`src/rtl/obsidian_hazard_controller.sv`:
```
// obsidian_hazard_controller
//   Pipeline sequencing controller for the Obsidian 5-stage datapath.
//   Stalls PC and IF/ID while bubbling ID/EX on load-use hazards, and
//   sequences IF/ID, ID/EX and EX/MEM flushes when a taken branch resolves
//   in EX/MEM. Keeps saturating debug counters of bubble cycles and taken
//   branches.
//
// Ports:
//   clk, rst                 clock (rising edge), synchronous active-high reset
//   idex_memread, idex_rd    load indicator and destination of the ID/EX instruction
//   ifid_rn/rm, ifid_uses_*  source registers of the IF/ID instruction and their use
//   exmem_branch, exmem_zero branch resolution inputs from EX/MEM
//   pc_write, ifid_write     load enables (0 = hold)
//   idex_bubble              zero control bits latched into ID/EX
//   flush_ifid/idex/exmem    clear the corresponding pipeline register
//   pc_src                   select branch target for the PC
//   ctl_state                00 RUN, 01 STALL, 10 FLUSH
//   stall_count, flush_count saturating event counters
module obsidian_hazard_controller #(
  parameter int unsigned LOAD_STALL_CYCLES = 1,
  parameter int unsigned FLUSH_CYCLES      = 1,
  parameter logic [4:0]  ZERO_REG          = 5'd31
) (
  input  logic        clk,
  input  logic        rst,
  input  logic        idex_memread,
  input  logic [4:0]  idex_rd,
  input  logic [4:0]  ifid_rn,
  input  logic [4:0]  ifid_rm,
  input  logic        ifid_uses_rn,
  input  logic        ifid_uses_rm,
  input  logic        exmem_branch,
  input  logic        exmem_zero,
  output logic        pc_write,
  output logic        ifid_write,
  output logic        idex_bubble,
  output logic        flush_ifid,
  output logic        flush_idex,
  output logic        flush_exmem,
  output logic        pc_src,
  output logic [1:0]  ctl_state,
  output logic [15:0] stall_count,
  output logic [15:0] flush_count
);

  typedef enum logic [1:0] {
    RUN   = 2'b00,
    STALL = 2'b01,
    FLUSH = 2'b10
  } state_t;

  // The first sequence cycle happens in RUN, so the counter is loaded
  // with the number of remaining cycles spent in STALL/FLUSH.
  localparam logic [2:0] STALL_INIT = 3'(LOAD_STALL_CYCLES - 1);
  localparam logic [2:0] FLUSH_INIT = 3'(FLUSH_CYCLES - 1);

  state_t     state;
  logic [2:0] cnt;
  logic       taken;
  logic       hazard;

  assign taken  = exmem_branch & exmem_zero;
  assign hazard = idex_memread & (idex_rd != ZERO_REG) &
                  ((ifid_uses_rn & (idex_rd == ifid_rn)) |
                   (ifid_uses_rm & (idex_rd == ifid_rm)));

  assign ctl_state = state;

  // Control outputs: same-cycle function of state and inputs.
  always_comb begin
    pc_write    = 1'b1;
    ifid_write  = 1'b1;
    idex_bubble = 1'b0;
    flush_ifid  = 1'b0;
    flush_idex  = 1'b0;
    flush_exmem = 1'b0;
    pc_src      = 1'b0;
    if (rst) begin
      pc_write    = 1'b0;
      ifid_write  = 1'b0;
      idex_bubble = 1'b1;
    end else if (taken) begin
      // A taken branch overrides any state, including an ongoing stall.
      pc_src      = 1'b1;
      flush_ifid  = 1'b1;
      flush_idex  = 1'b1;
      flush_exmem = 1'b1;
    end else begin
      case (state)
        RUN: begin
          if (hazard) begin
            pc_write    = 1'b0;
            ifid_write  = 1'b0;
            idex_bubble = 1'b1;
          end
        end
        STALL: begin
          pc_write    = 1'b0;
          ifid_write  = 1'b0;
          idex_bubble = 1'b1;
        end
        FLUSH: begin
          // EX/MEM only holds a wrong-path instruction on the first cycle.
          flush_ifid = 1'b1;
          flush_idex = 1'b1;
        end
        default: ;
      endcase
    end
  end

  always_ff @(posedge clk) begin
    if (rst) begin
      state       <= RUN;
      cnt         <= '0;
      stall_count <= '0;
      flush_count <= '0;
    end else begin
      if (idex_bubble && (stall_count != '1)) stall_count <= stall_count + 16'd1;
      if (pc_src && (flush_count != '1))      flush_count <= flush_count + 16'd1;

      if (taken) begin
        if (FLUSH_CYCLES > 1) begin
          state <= FLUSH;
          cnt   <= FLUSH_INIT;
        end else begin
          state <= RUN;
          cnt   <= '0;
        end
      end else begin
        case (state)
          RUN: begin
            if (hazard && (LOAD_STALL_CYCLES > 1)) begin
              state <= STALL;
              cnt   <= STALL_INIT;
            end
          end
          STALL, FLUSH: begin
            if (cnt == 3'd1) begin
              state <= RUN;
              cnt   <= '0;
            end else begin
              cnt <= cnt - 3'd1;
            end
          end
          default: begin
            state <= RUN;
            cnt   <= '0;
          end
        endcase
      end
    end
  end

endmodule

```
`config.mk`:
```
export PLATFORM = asap7
export DESIGN_NAME = obsidian_hazard_controller
export DESIGN_NICKNAME = d
export VERILOG_FILES = /design/src/rtl/obsidian_hazard_controller.sv
export SDC_FILE = /design/constraint.sdc
export NUM_CORES = 1
export LEC_CHECK = 0
export ABC_CLOCK_PERIOD_IN_PS = 750
export CAP_MARGIN = 10
export CORE_UTILIZATION = 30
export CORNER = TC
export CTS_CLUSTER_DIAMETER = 30
export CTS_CLUSTER_SIZE = 28
export DETAILED_ROUTE_END_ITERATION = 8
export DONT_BUFFER_PORTS = 1
export PLACE_DENSITY = 0.54
export SKIP_LAST_GASP = 1
export SLEW_MARGIN = 40
export SYNTH_ARGS = -nofsm -noshare
export SYNTH_HDL_FRONTEND = slang
export SYNTH_SLANG_ARGS = --single-unit
```
`constraint.sdc`:
```
# times in ps, capacitances in fF
create_clock -name clk -period 750 [get_ports clk]
set_input_delay 37.5 -clock clk [delete_from_list [all_inputs] [get_ports clk]]
set_output_delay 37.5 -clock clk [all_outputs]
set_load 10 [all_outputs]
```
==> key figures, run 1 <==
Status
  – Status: completed

Layout
  – Non-Filler Instances: 305
  – Register area: a little over 9 um2
  – NumNets Final: 256
  – Ant diodes: 0
  – Area of the multi-input gates: ~17 um2
  – Most frequent cells in the layout: INVx1 (39), DFFHQNx1 (32), OR3x1 (18), AND3x1 (16)
  – Area growth, synth to finish: 8.61%
  – Filler cells: between 400 and 500
  – Share of layout cells above drive strength 1: a little over a quarter
  – Design area: roughly 31 um2
  – Commonest non-fill, non-tap cell in the layout: INVx1

Timing
  – RSZ-0062 raised after global routing: no
  – Slew margin rel.: 38.6%
  – Slew Limit Fails: 0
  – Slew of the pin with the lowest slew margin: around 200 ps
  – Final period utilization: roughly 44%
  – TNS Setup: 0 ps
  – Achievable Freq: 3010 MHz
  – Min Tclk post-route: about 330 ps
  – Clock skew: roughly 4.4 ps
  – Final Setup Violations: 0
  – Final hold viol count: 0

Worst setup path
  – Setup CP Type: input pin to output pin
  – CP cell instances: XNOR2x2, AND4x1, AOI22x1, OA21x2, INVx1
  – Type of origin of the critical path: input pin
  – Setup crit end kind: output pin
  – Critical-path maximum fanout: 13
  – CP Data Required Time: slightly above 700 ps
  – Max stage delay on crit path: approximately 81 ps
  – Arrival time worst endpoint: 295 ps
  – Slowest CP cell: OA21x2

Detailed routing
  – DRC: 0
  – WL M2: between 200 and 250 um
  – ANT nets after route: 0
  – M4 wire length: approximately 94 um
  – Vias: between 2k and 2.5k
  – First-pass iteration count of the detailed router: 4
  – WL final: approximately 600 um
  – Avg WL per Cell: 1.92 um
  – Via density per instance: 6.70
  – Routed wire length on M3: around 240 um
  – Drt initial violations: 39

Placement
  – PortBufs: 0
  – Placed cells: a little under 300
  – DP Wirelength: approximately 460 um
  – GPL Wtd Cong: roughly 0.54
  – Area post-placement: between 30 and 40 um2

Pwr
  – Combinational share of power: roughly an eighth
  – Worst IR Drop VDD: between 0.8 and 0.9 mV
  – Power per standard cell area: 3030 nW/um2
  – Leakage power: 25.5 nW
  – Sequential share of power: 53.1%
  – Psw: 0.0262 mW
  – Power share of the clock group: 34.1%
  – Switching share of power: between 20% and 30%
  – Power Internal: about 0.07 mW

Die
  – Die X: 11.8 um
  – Rows: 35
  – Die ar.: approximately 140 um2
  – Die Ht: between 10 and 15 um
  – Initial Utilization: between 30% and 40%
  – IO Pins: 63
  – Core Region: 91.9 um2

Yosys
  – Post-synthesis instance area: about 29 um2
  – Synth area leaders: DFFHQNx1 (32%), XNOR2x2 (6.7%), AO31x2 (6.5%), INVx1 (5.9%), OR3x1 (5.5%)
  – Main synth FF type: DFFHQNx1
  – Synth cell types: 27
  – Cells after Synth: 233
  – Register area share after synthesis: ~32%
  – Share of the synthesized area in the top cell type: about a third
  – Warnings from Yosys: 1
  – Synth area leader: DFFHQNx1
  – Syn avg cell area: about 0.12 um2
  – Flops & latches, synth: 32
  – Async SR Flop Fraction: 0%

Clock network
  – CTS resizes: 0
  – Reg clk slew, reported paths: between 30 and 40 ps
  – Inserted Clock Buffers: 5
  – CTS tree: done
  – TritonCTS Sinks: 32
  – CTS root buffer: BUFx2
  – Insertion delay to the later sink of the worst-skew pair: ~52 ps
  – Clock buffer depth: 2
  – CTS H-tree depth: 2
  – Buffer count from post-CTS setup fixing: 0

Hold path
  – Worst min-delay path category: input pin to register

Global route
  – First-pass GRT wire length: roughly 920 um
  – GRT Total Usage: a little over 5%
  – Largest net degree at the start of global routing: 20
  – Total congestion overflow: 0
  – Via count of the first global-routing pass: 1889

Run
  – Max-cap violations: 0
## cell families after synthesis
| kind of cell | synth area share (%) |
|---|---|
| DFF | 32.4 |
| and+or+nand+nor | 28.4 |
| xor gates and xnor gates | 6.68 |
| other | 0.152 |
| AOI/OAI and AO/OA | 22.5 |
| buffers and inverters | 9.87 |
## through the flow
| stage | hold WS, ps | utilization (%) | power (mW) | setup WS [ps] |
|---|---|---|---|---|
| finish | 12.5 | 34.0 | 0.0948 | 418 |
| global route | 10.1 | 34.0 | 0.0976 | 411 |
| CTS | 1.45 | 33.6 | 0.0949 | 418 |
| detailed placement | 34.6 | 32.7 | 0.0641 | 396 |
| global placement | 34.9 | 32.4 | 0.0637 | 321 |
| floorplan | 54.1 | - | 0.0643 | 460 |
## critical path: cells and delay by family
kind | cells | cell delay [ps]
AO/OA/AOI/OAI | 2 | 132
buffers and inverters | 1 | 69
XOR/XNOR | 1 | 31
AND/OR/NAND/NOR | 1 | 21
## repair_timing
item,in CTS,in global routing
endpoints found under the hold margin,6,1
setup endpoints to repair,0,0
hold buffers,1,1
## Yosys cell counts (2+ instances only)
master and instances:
OR5x1 6, AO21x1 8, AOI21x1 5, NAND2x1 2, AOI211x1 3, OA21x2 9
INVx1 39, AND2x2 6, NOR3x1 2, AND4x1 5, OA211x2 7, NOR2x1 8
OR3x1 18, AND5x1 3, AND3x1 16, OR4x1 12, XNOR2x2 12, DFFHQNx1 32
BUFx3 3, BUFx2 12, AO31x2 8, OAI21x1 7, OR2x2 6
## power groups by stage
stage          combinational, mW  clock (mW)  sequential [mW]
5_1_grt                   0.0126      0.0347           0.0504
4_1_cts                   0.0118      0.0327           0.0504
6_report                  0.0121      0.0324           0.0504
3_5_place_dp              0.0115           0           0.0527
3_3_place_gp              0.0110           0           0.0527
2_1_floorplan             0.0116           0           0.0527
## layout make-up
class | count | area share, %
tie cells | 2 | 0.280
inverters | 39 | 5.45
multi-input cells | 146 | 53.0
clock buffers | 7 | 2.05
clock inverters | 1 | 0.233
well taps | 70 | 6.53
repair buffers | 8 | 2.61
flip-flops and latches | 32 | 29.8
## worst paths after layout
kind | depth (start not counted) | endpoint | from | slack [ps]
max | 5 | idex_bubble | ifid_rm[4] | 418
min | 3 | flush_count[14] | rst | 13
max reg2reg | 5 | flush_count[8] | flush_count[2] | 426
min reg2reg | 1 | flush_count[14] | flush_count[15] | 55
## routing by layer
metal | track usage, % | up-vias | part of all wire [%]
M1 | - | 811 | -
M2 | 11.7 | 1068 | 39
M3 | 8.65 | 139 | 41
M4 | 3.69 | 27 | 16
M5 | 1.65 | 0 | 3.7
M6 | 0 | 0 | 0
M7 | 0 | - | 0
## state kept, by name, summed over array words and instances, names as in the netlist
signal / count
flush_count: 16
stall_count: 16
Note: power is estimated with default switching activity, not from simulation.
==> run 2: changes to the inputs <==
--- a/config.mk
+++ b/config.mk
@@ -5,7 +5,7 @@
 export SDC_FILE = /design/constraint.sdc
 export NUM_CORES = 1
 export LEC_CHECK = 0
-export ABC_CLOCK_PERIOD_IN_PS = 750
+export ABC_CLOCK_PERIOD_IN_PS = 300
 export CAP_MARGIN = 10
 export CORE_UTILIZATION = 30
 export CORNER = TC
@@ -13,7 +13,7 @@
 export CTS_CLUSTER_SIZE = 28
 export DETAILED_ROUTE_END_ITERATION = 8
 export DONT_BUFFER_PORTS = 1
-export PLACE_DENSITY = 0.54
+export PLACE_DENSITY = 0.56
 export SKIP_LAST_GASP = 1
 export SLEW_MARGIN = 40
 export SYNTH_ARGS = -nofsm -noshare
==> constraint.sdc (replaced) <==
# times in ps, capacitances in fF
create_clock -name clk -period 300 [get_ports clk]
set_input_delay 15 -clock clk [delete_from_list [all_inputs] [get_ports clk]]
set_output_delay 15 -clock clk [all_outputs]
set_load 10 [all_outputs]
==> run 2 against run 1 <==
Against the previous run:
- clock power rose by 120%
- clock skew barely moved
- largest cell class unchanged
- global-route usage rose by 0.27 points
- final area rose by 8.4%
- first-iteration DRC count rose by 5.1%
- highest routed layer unchanged
- critical path type is now register to register
==> key figures, run 2 (same netlist as run 1, synthesis figures left out) <==
Die
  – Die Ht: around 12 um
  – Initial Utilization: between 30% and 40%
  – Core Region: about 90 um2
  – Die ar.: ~140 um2
  – Die X: between 10 and 15 um
  – Rows: 35
  – IO Pins: 63

Placement
  – GPL Wtd Cong: between 0.5 and 0.6
  – Placement Setup Slack: ~15 ps
  – PortBufs: 0
  – DP Wirelength: about 470 um

Timing
  – Slew of the pin with the lowest slew margin: around 130 ps
  – Slew margin rel.: between 50% and 60%
  – Final period utilization: a little over nine tenths
  – Fin worst setup slack: a little over 6 ps
  – Final hold viol count: 0
  – Achievable Freq: around 3400 MHz
  – RSZ-0062 raised after global routing: yes
  – Min Tclk post-route: between 200 and 300 ps
  – Clock skew: roughly 4.4 ps
  – TNS Setup: 0 ps
  – Slew Limit Fails: 0
  – Final Setup Violations: 0

Pwr
  – Switching share of power: a little over a quarter
  – Worst IR Drop VDD: 1.40 mV
  – Power Internal: 0.166 mW
  – Leakage power: 31.5 nW
  – Sequential share of power: between 50% and 60%
  – Power per standard cell area: between 6000 and 7000 nW/um2
  – Combinational share of power: 13.6%
  – Psw: roughly 0.062 mW
  – Power share of the clock group: 31.2%
  – Power consumption: 0.228 mW

Layout
  – Final core occ: a little under two fifths
  – Commonest non-fill, non-tap cell in the layout: INVx1
  – Most frequent cells in the layout: INVx1 (39), BUFx3 (35), DFFHQNx1 (32), OR3x1 (18), AND3x1 (16)
  – Area growth, synth to finish: 17.8%
  – Share of layout cells above drive strength 1: between 30 and 40%
  – Ant diodes: 0
  – Top Registers: flush_count x16, stall_count x16
  – NumNets Final: approximately 290

Detailed routing
  – First-pass iteration count of the detailed router: 2
  – DRC: 0
  – Via density per instance: 6.62
  – Vias: 2230
  – Avg WL per Cell: 1.85 um
  – ANT nets after route: 0
  – WL final: just over 600 um
  – Drt initial violations: between 40 and 50

Clock network
  – CTS tree: done
  – CTS resizes: 0
  – Clock buffer depth: 2
  – CTS root buffer: BUFx2
  – TritonCTS Sinks: 32
  – Reg clk slew, reported paths: 31 ps
  – Inserted Clock Buffers: 5
  – CTS H-tree depth: 2
  – Insertion delay to the later sink of the worst-skew pair: approximately 51 ps

Global route
  – Total congestion overflow: 0
  – Largest net degree at the start of global routing: 29
  – GRT Total Usage: between 5 and 6%
  – First-pass GRT wire length: 968 um
  – Via count of the first global-routing pass: between 2k and 2.5k

Worst setup path
  – Crit path launch: stall_count[1]
  – Reg-to-reg slack, setup: 6 ps
  – Critical-path maximum fanout: 9
  – Setup crit end kind: register
  – Worst reg2reg startpoint: stall_count[1]
  – Worst reg2reg path depth: 7
  – Worst reg2reg endpoint: stall_count[11]
  – Setup CP Type: register to register
  – CP Data Required Time: 343 ps
  – Worst setup path end: stall_count[11]
  – Type of origin of the critical path: register
  – Arrival time worst endpoint: approximately 340 ps

Run
  – Max-cap violations: 0

Status
  – Status: completed

Hold path
  – Worst min-delay path category: input pin to register
-- run 2: final cells by class --
class | count | area, um2
flip-flops and latches | 32 | 9.33
well taps | 70 | 2.04
multi-input cells | 146 | 16.6
clock buffers | 7 | 0.598
fillers | 459 | 57.9
tie cells | 2 | 0.0875
repair buffers | 41 | 3.57
inverters | 39 | 1.71
-- run 2: what timing repair did --
action                     CTS  global route
setup buffers                0             1
hold buffers                 5             0
hold endpoints to repair     7             0
setup endpoints to repair    0             3
-- run 2: worst min-delay path by stage --
stage	startpoint	endpoint	slack [ps]	cells after the start
final	rst	stall_count[13]	1	3
after global routing	rst	stall_count[13]	0.7	3
after CTS	rst	stall_count[13]	1	3
after detailed placement	rst	stall_count[13]	13	1
after floorplan	rst	stall_count[11]	41	2
after global placement	rst	flush_count[12]	12	1
-- run 2: worst max-delay path, stage by stage, from the launching register on --
cell	delay [ps]
DFFHQNx1	68
OR5x1	54
BUFx3	26
OR2x2	31
OA21x2	44
AND3x1	26
AOI211x1	14
BUFx2	21
-- run 2: power groups by stage --
stage	Combinational, mW	Clock [mW]	Sequential, mW
global route	0.0323	0.0755	0.126
detailed placement	0.0297	0	0.132
floorplan	0.0290	0	0.132
global placement	0.0296	0	0.132
finish	0.0312	0.0713	0.126
CTS	0.0313	0.0733	0.126
-- run 2: per-layer routing --
metal	share of wire [%]	wire length, um	global-route usage [%]	vias up
M7	0	0	0	-
M4	13	81	3.08	29
M1	-	-	-	876
M6	0	0	0	0
M2	41	254	12.4	1193
M5	4.5	28	2.08	0
M3	42	259	9.39	132
-- run 2: per-stage QoR --
step / cell area [um2] / std cells / hold WS, ps
finish: 33.9 / 337 / 1.40
global route: 33.9 / 337 / 0.714
CTS: 33.8 / 336 / 1.34
detailed placement: 32.9 / 324 / 12.7
global placement: 32.9 / 324 / 12.4
floorplan: 28.8 / 234 / 40.8
==> run 3: changes to the inputs <==
--- a/config.mk
+++ b/config.mk
@@ -13,8 +13,7 @@
 export CTS_CLUSTER_SIZE = 28
 export DETAILED_ROUTE_END_ITERATION = 8
 export DONT_BUFFER_PORTS = 1
-export PLACE_DENSITY = 0.56
-export SKIP_LAST_GASP = 1
+export PLACE_DENSITY = 0.47
 export SLEW_MARGIN = 40
 export SYNTH_ARGS = -nofsm -noshare
 export SYNTH_HDL_FRONTEND = slang
==> run 3 against run 2 <==
Against the previous run:
- utilization hardly changed
- largest power group unchanged
- clock skew grew 1.2 ps
- sequential power about the same
- critical path type unchanged
- register-to-register slack improved by 5 ps
==> key figures, run 3 (same netlist as run 1, synthesis figures left out) <==
Worst setup path
  – Type of origin of the critical path: register
  – Setup crit end kind: register
  – Worst reg2reg endpoint: stall_count[14]
  – Reg-to-reg slack, setup: about 11 ps
  – Arrival time worst endpoint: roughly 340 ps
  – WP buf/inv: 0
  – Worst reg2reg startpoint: stall_count[1]
  – CP Data Required Time: around 350 ps
  – Slowest CP cell: DFFHQNx1
  – CP Depth: 5
  – Worst setup path end: stall_count[14]
  – Critical-path maximum fanout: 5
  – CP top delay family: simple AND/OR/NAND/NOR gates
  – Setup CP Type: register to register
  – Worst reg2reg path depth: 5
  – Max stage delay on crit path: 70 ps
  – CP cell instances: OR5x1, OR3x1, OR3x1, OR5x1, OA211x2
  – Crit path launch: stall_count[1]

Layout
  – Area growth, synth to finish: 17.8%
  – NumNets Final: between 200 and 300
  – Filler cells: 458
  – Area of the multi-input gates: 16.6 um2
  – Final core occ: 36.9%
  – Ant diodes: 0
  – Most frequent cells in the layout: INVx1 (39), BUFx3 (34), DFFHQNx1 (32), OR3x1 (18), AND3x1 (16)
  – Register area: 9.33 um2
  – Share of layout cells above drive strength 1: between 30% and 40%
  – Top Registers: flush_count x16, stall_count x16
  – Commonest non-fill, non-tap cell in the layout: INVx1

Clock network
  – CTS H-tree depth: 2
  – TritonCTS Sinks: 32
  – Inserted Clock Buffers: 5
  – Cts-stage hold buffer count: 4
  – CTS tree: done
  – Reg clk slew, reported paths: around 33 ps
  – Insertion delay to the later sink of the worst-skew pair: about 50 ps
  – CTS root buffer: BUFx2
  – Clock buffer depth: 2
  – Buffer count from post-CTS setup fixing: 0
  – CTS resizes: 0

Global route
  – Total congestion overflow: 0
  – GRT Total Usage: under 10%
  – Largest net degree at the start of global routing: 29
  – Via count of the first global-routing pass: 2072
  – First-pass GRT wire length: approximately 970 um

Detailed routing
  – Via density per instance: between 6 and 7
  – ANT nets after route: 0
  – Vias: ~2.2k
  – First-pass iteration count of the detailed router: 2
  – Drt initial violations: 32
  – Avg WL per Cell: roughly 1.8 um
  – WL final: 608 um
  – DRC: 0

Timing
  – Clock skew: between 5 and 6 ps
  – Slew of the pin with the lowest slew margin: approximately 130 ps
  – Min Tclk post-route: 289 ps
  – Final hold viol count: 0
  – Final Setup Violations: 0
  – Achievable Freq: ~3500 MHz
  – TNS Setup: 0 ps
  – RSZ-0062 raised after global routing: no
  – Slew Limit Fails: 0
  – Final period utilization: between 90% and 100%
  – Slew margin rel.: between 50% and 60%

Placement
  – DP Wirelength: between 400 and 500 um
  – PortBufs: 0
  – GPL Wtd Cong: about 0.52

Die
  – Initial Utilization: about a third
  – Rows: 35
  – Die ar.: 139 um2
  – Die Ht: roughly 12 um
  – IO Pins: 63
  – Core Region: between 90 and 100 um2
  – Die X: between 10 and 15 um

Pwr
  – Worst IR Drop VDD: 1.93 mV
  – Power per standard cell area: a little under 7000 nW/um2
  – Leakage power: between 30 and 40 nW

Run
  – Max-cap violations: 0

Hold path
  – Worst min-delay path category: input pin to register

Status
  – Status: completed
## run 3: cell types whose count changed in the layout (fill, tap and decap cells not counted)
cell    delta
BUFx3      -1
BUFx4f     -1
BUFx2      +1
BUFx6f     +1
## run 3: final cells by class
type | count | share of cell area (%)
tie cells | 2 | 0.258
well taps | 70 | 6.02
inverters | 39 | 5.03
repair buffers | 40 | 10.5
flip-flops and latches | 32 | 27.5
clock buffers | 8 | 1.85
multi-input cells | 146 | 48.9
## run 3: where the power goes
group / switching, mW / internal (mW)
registers: 0.000298 / 0.126
logic: 0.0200 / 0.0112
clock network: 0.0424 / 0.0295
total: 0.0627 / 0.166
## run 3: through the flow
stage / setup slack [ps] / power, mW / hold WS (ps) / cell area (um2) / instances
3_3_place_gp: 19.4 / 0.162 / 13.3 / 33.0 / 325
4_1_cts: 12.7 / 0.231 / 4.45 / 33.9 / 337
2_1_floorplan: 13.5 / 0.161 / 40.8 / 28.8 / 234
3_5_place_dp: 17.2 / 0.162 / 13.5 / 33.0 / 325
5_1_grt: 2.60 / 0.236 / 3.83 / 33.9 / 337
6_report: 11.4 / 0.229 / 4.65 / 33.9 / 337
## run 3: worst min-delay path, stage by stage
cell and delay, ps:
NOR3x1 7, OA21x2 24, OR2x2 21, AOI21x1 7
## run 3: worst min path at each step
stage / endpoint / from / slack [ps] / depth (start not counted)
floorplan: stall_count[11] / rst / 41 / 2
global placement: stall_count[13] / rst / 13 / 1
detailed placement: stall_count[13] / rst / 14 / 1
CTS: flush_count[3] / rst / 4 / 4
global route: flush_count[3] / rst / 4 / 4
finish: flush_count[3] / rst / 5 / 4
## run 3: routing by layer
layer | up-vias | GRT usage, % | wire (um)
M1 | 875 | - | -
M2 | 1147 | 12.3 | 256
M3 | 116 | 9.68 | 257
M4 | 31 | 2.67 | 64
M5 | 0 | 2.11 | 30
M6 | 0 | 0 | 0
M7 | - | 0 | 0
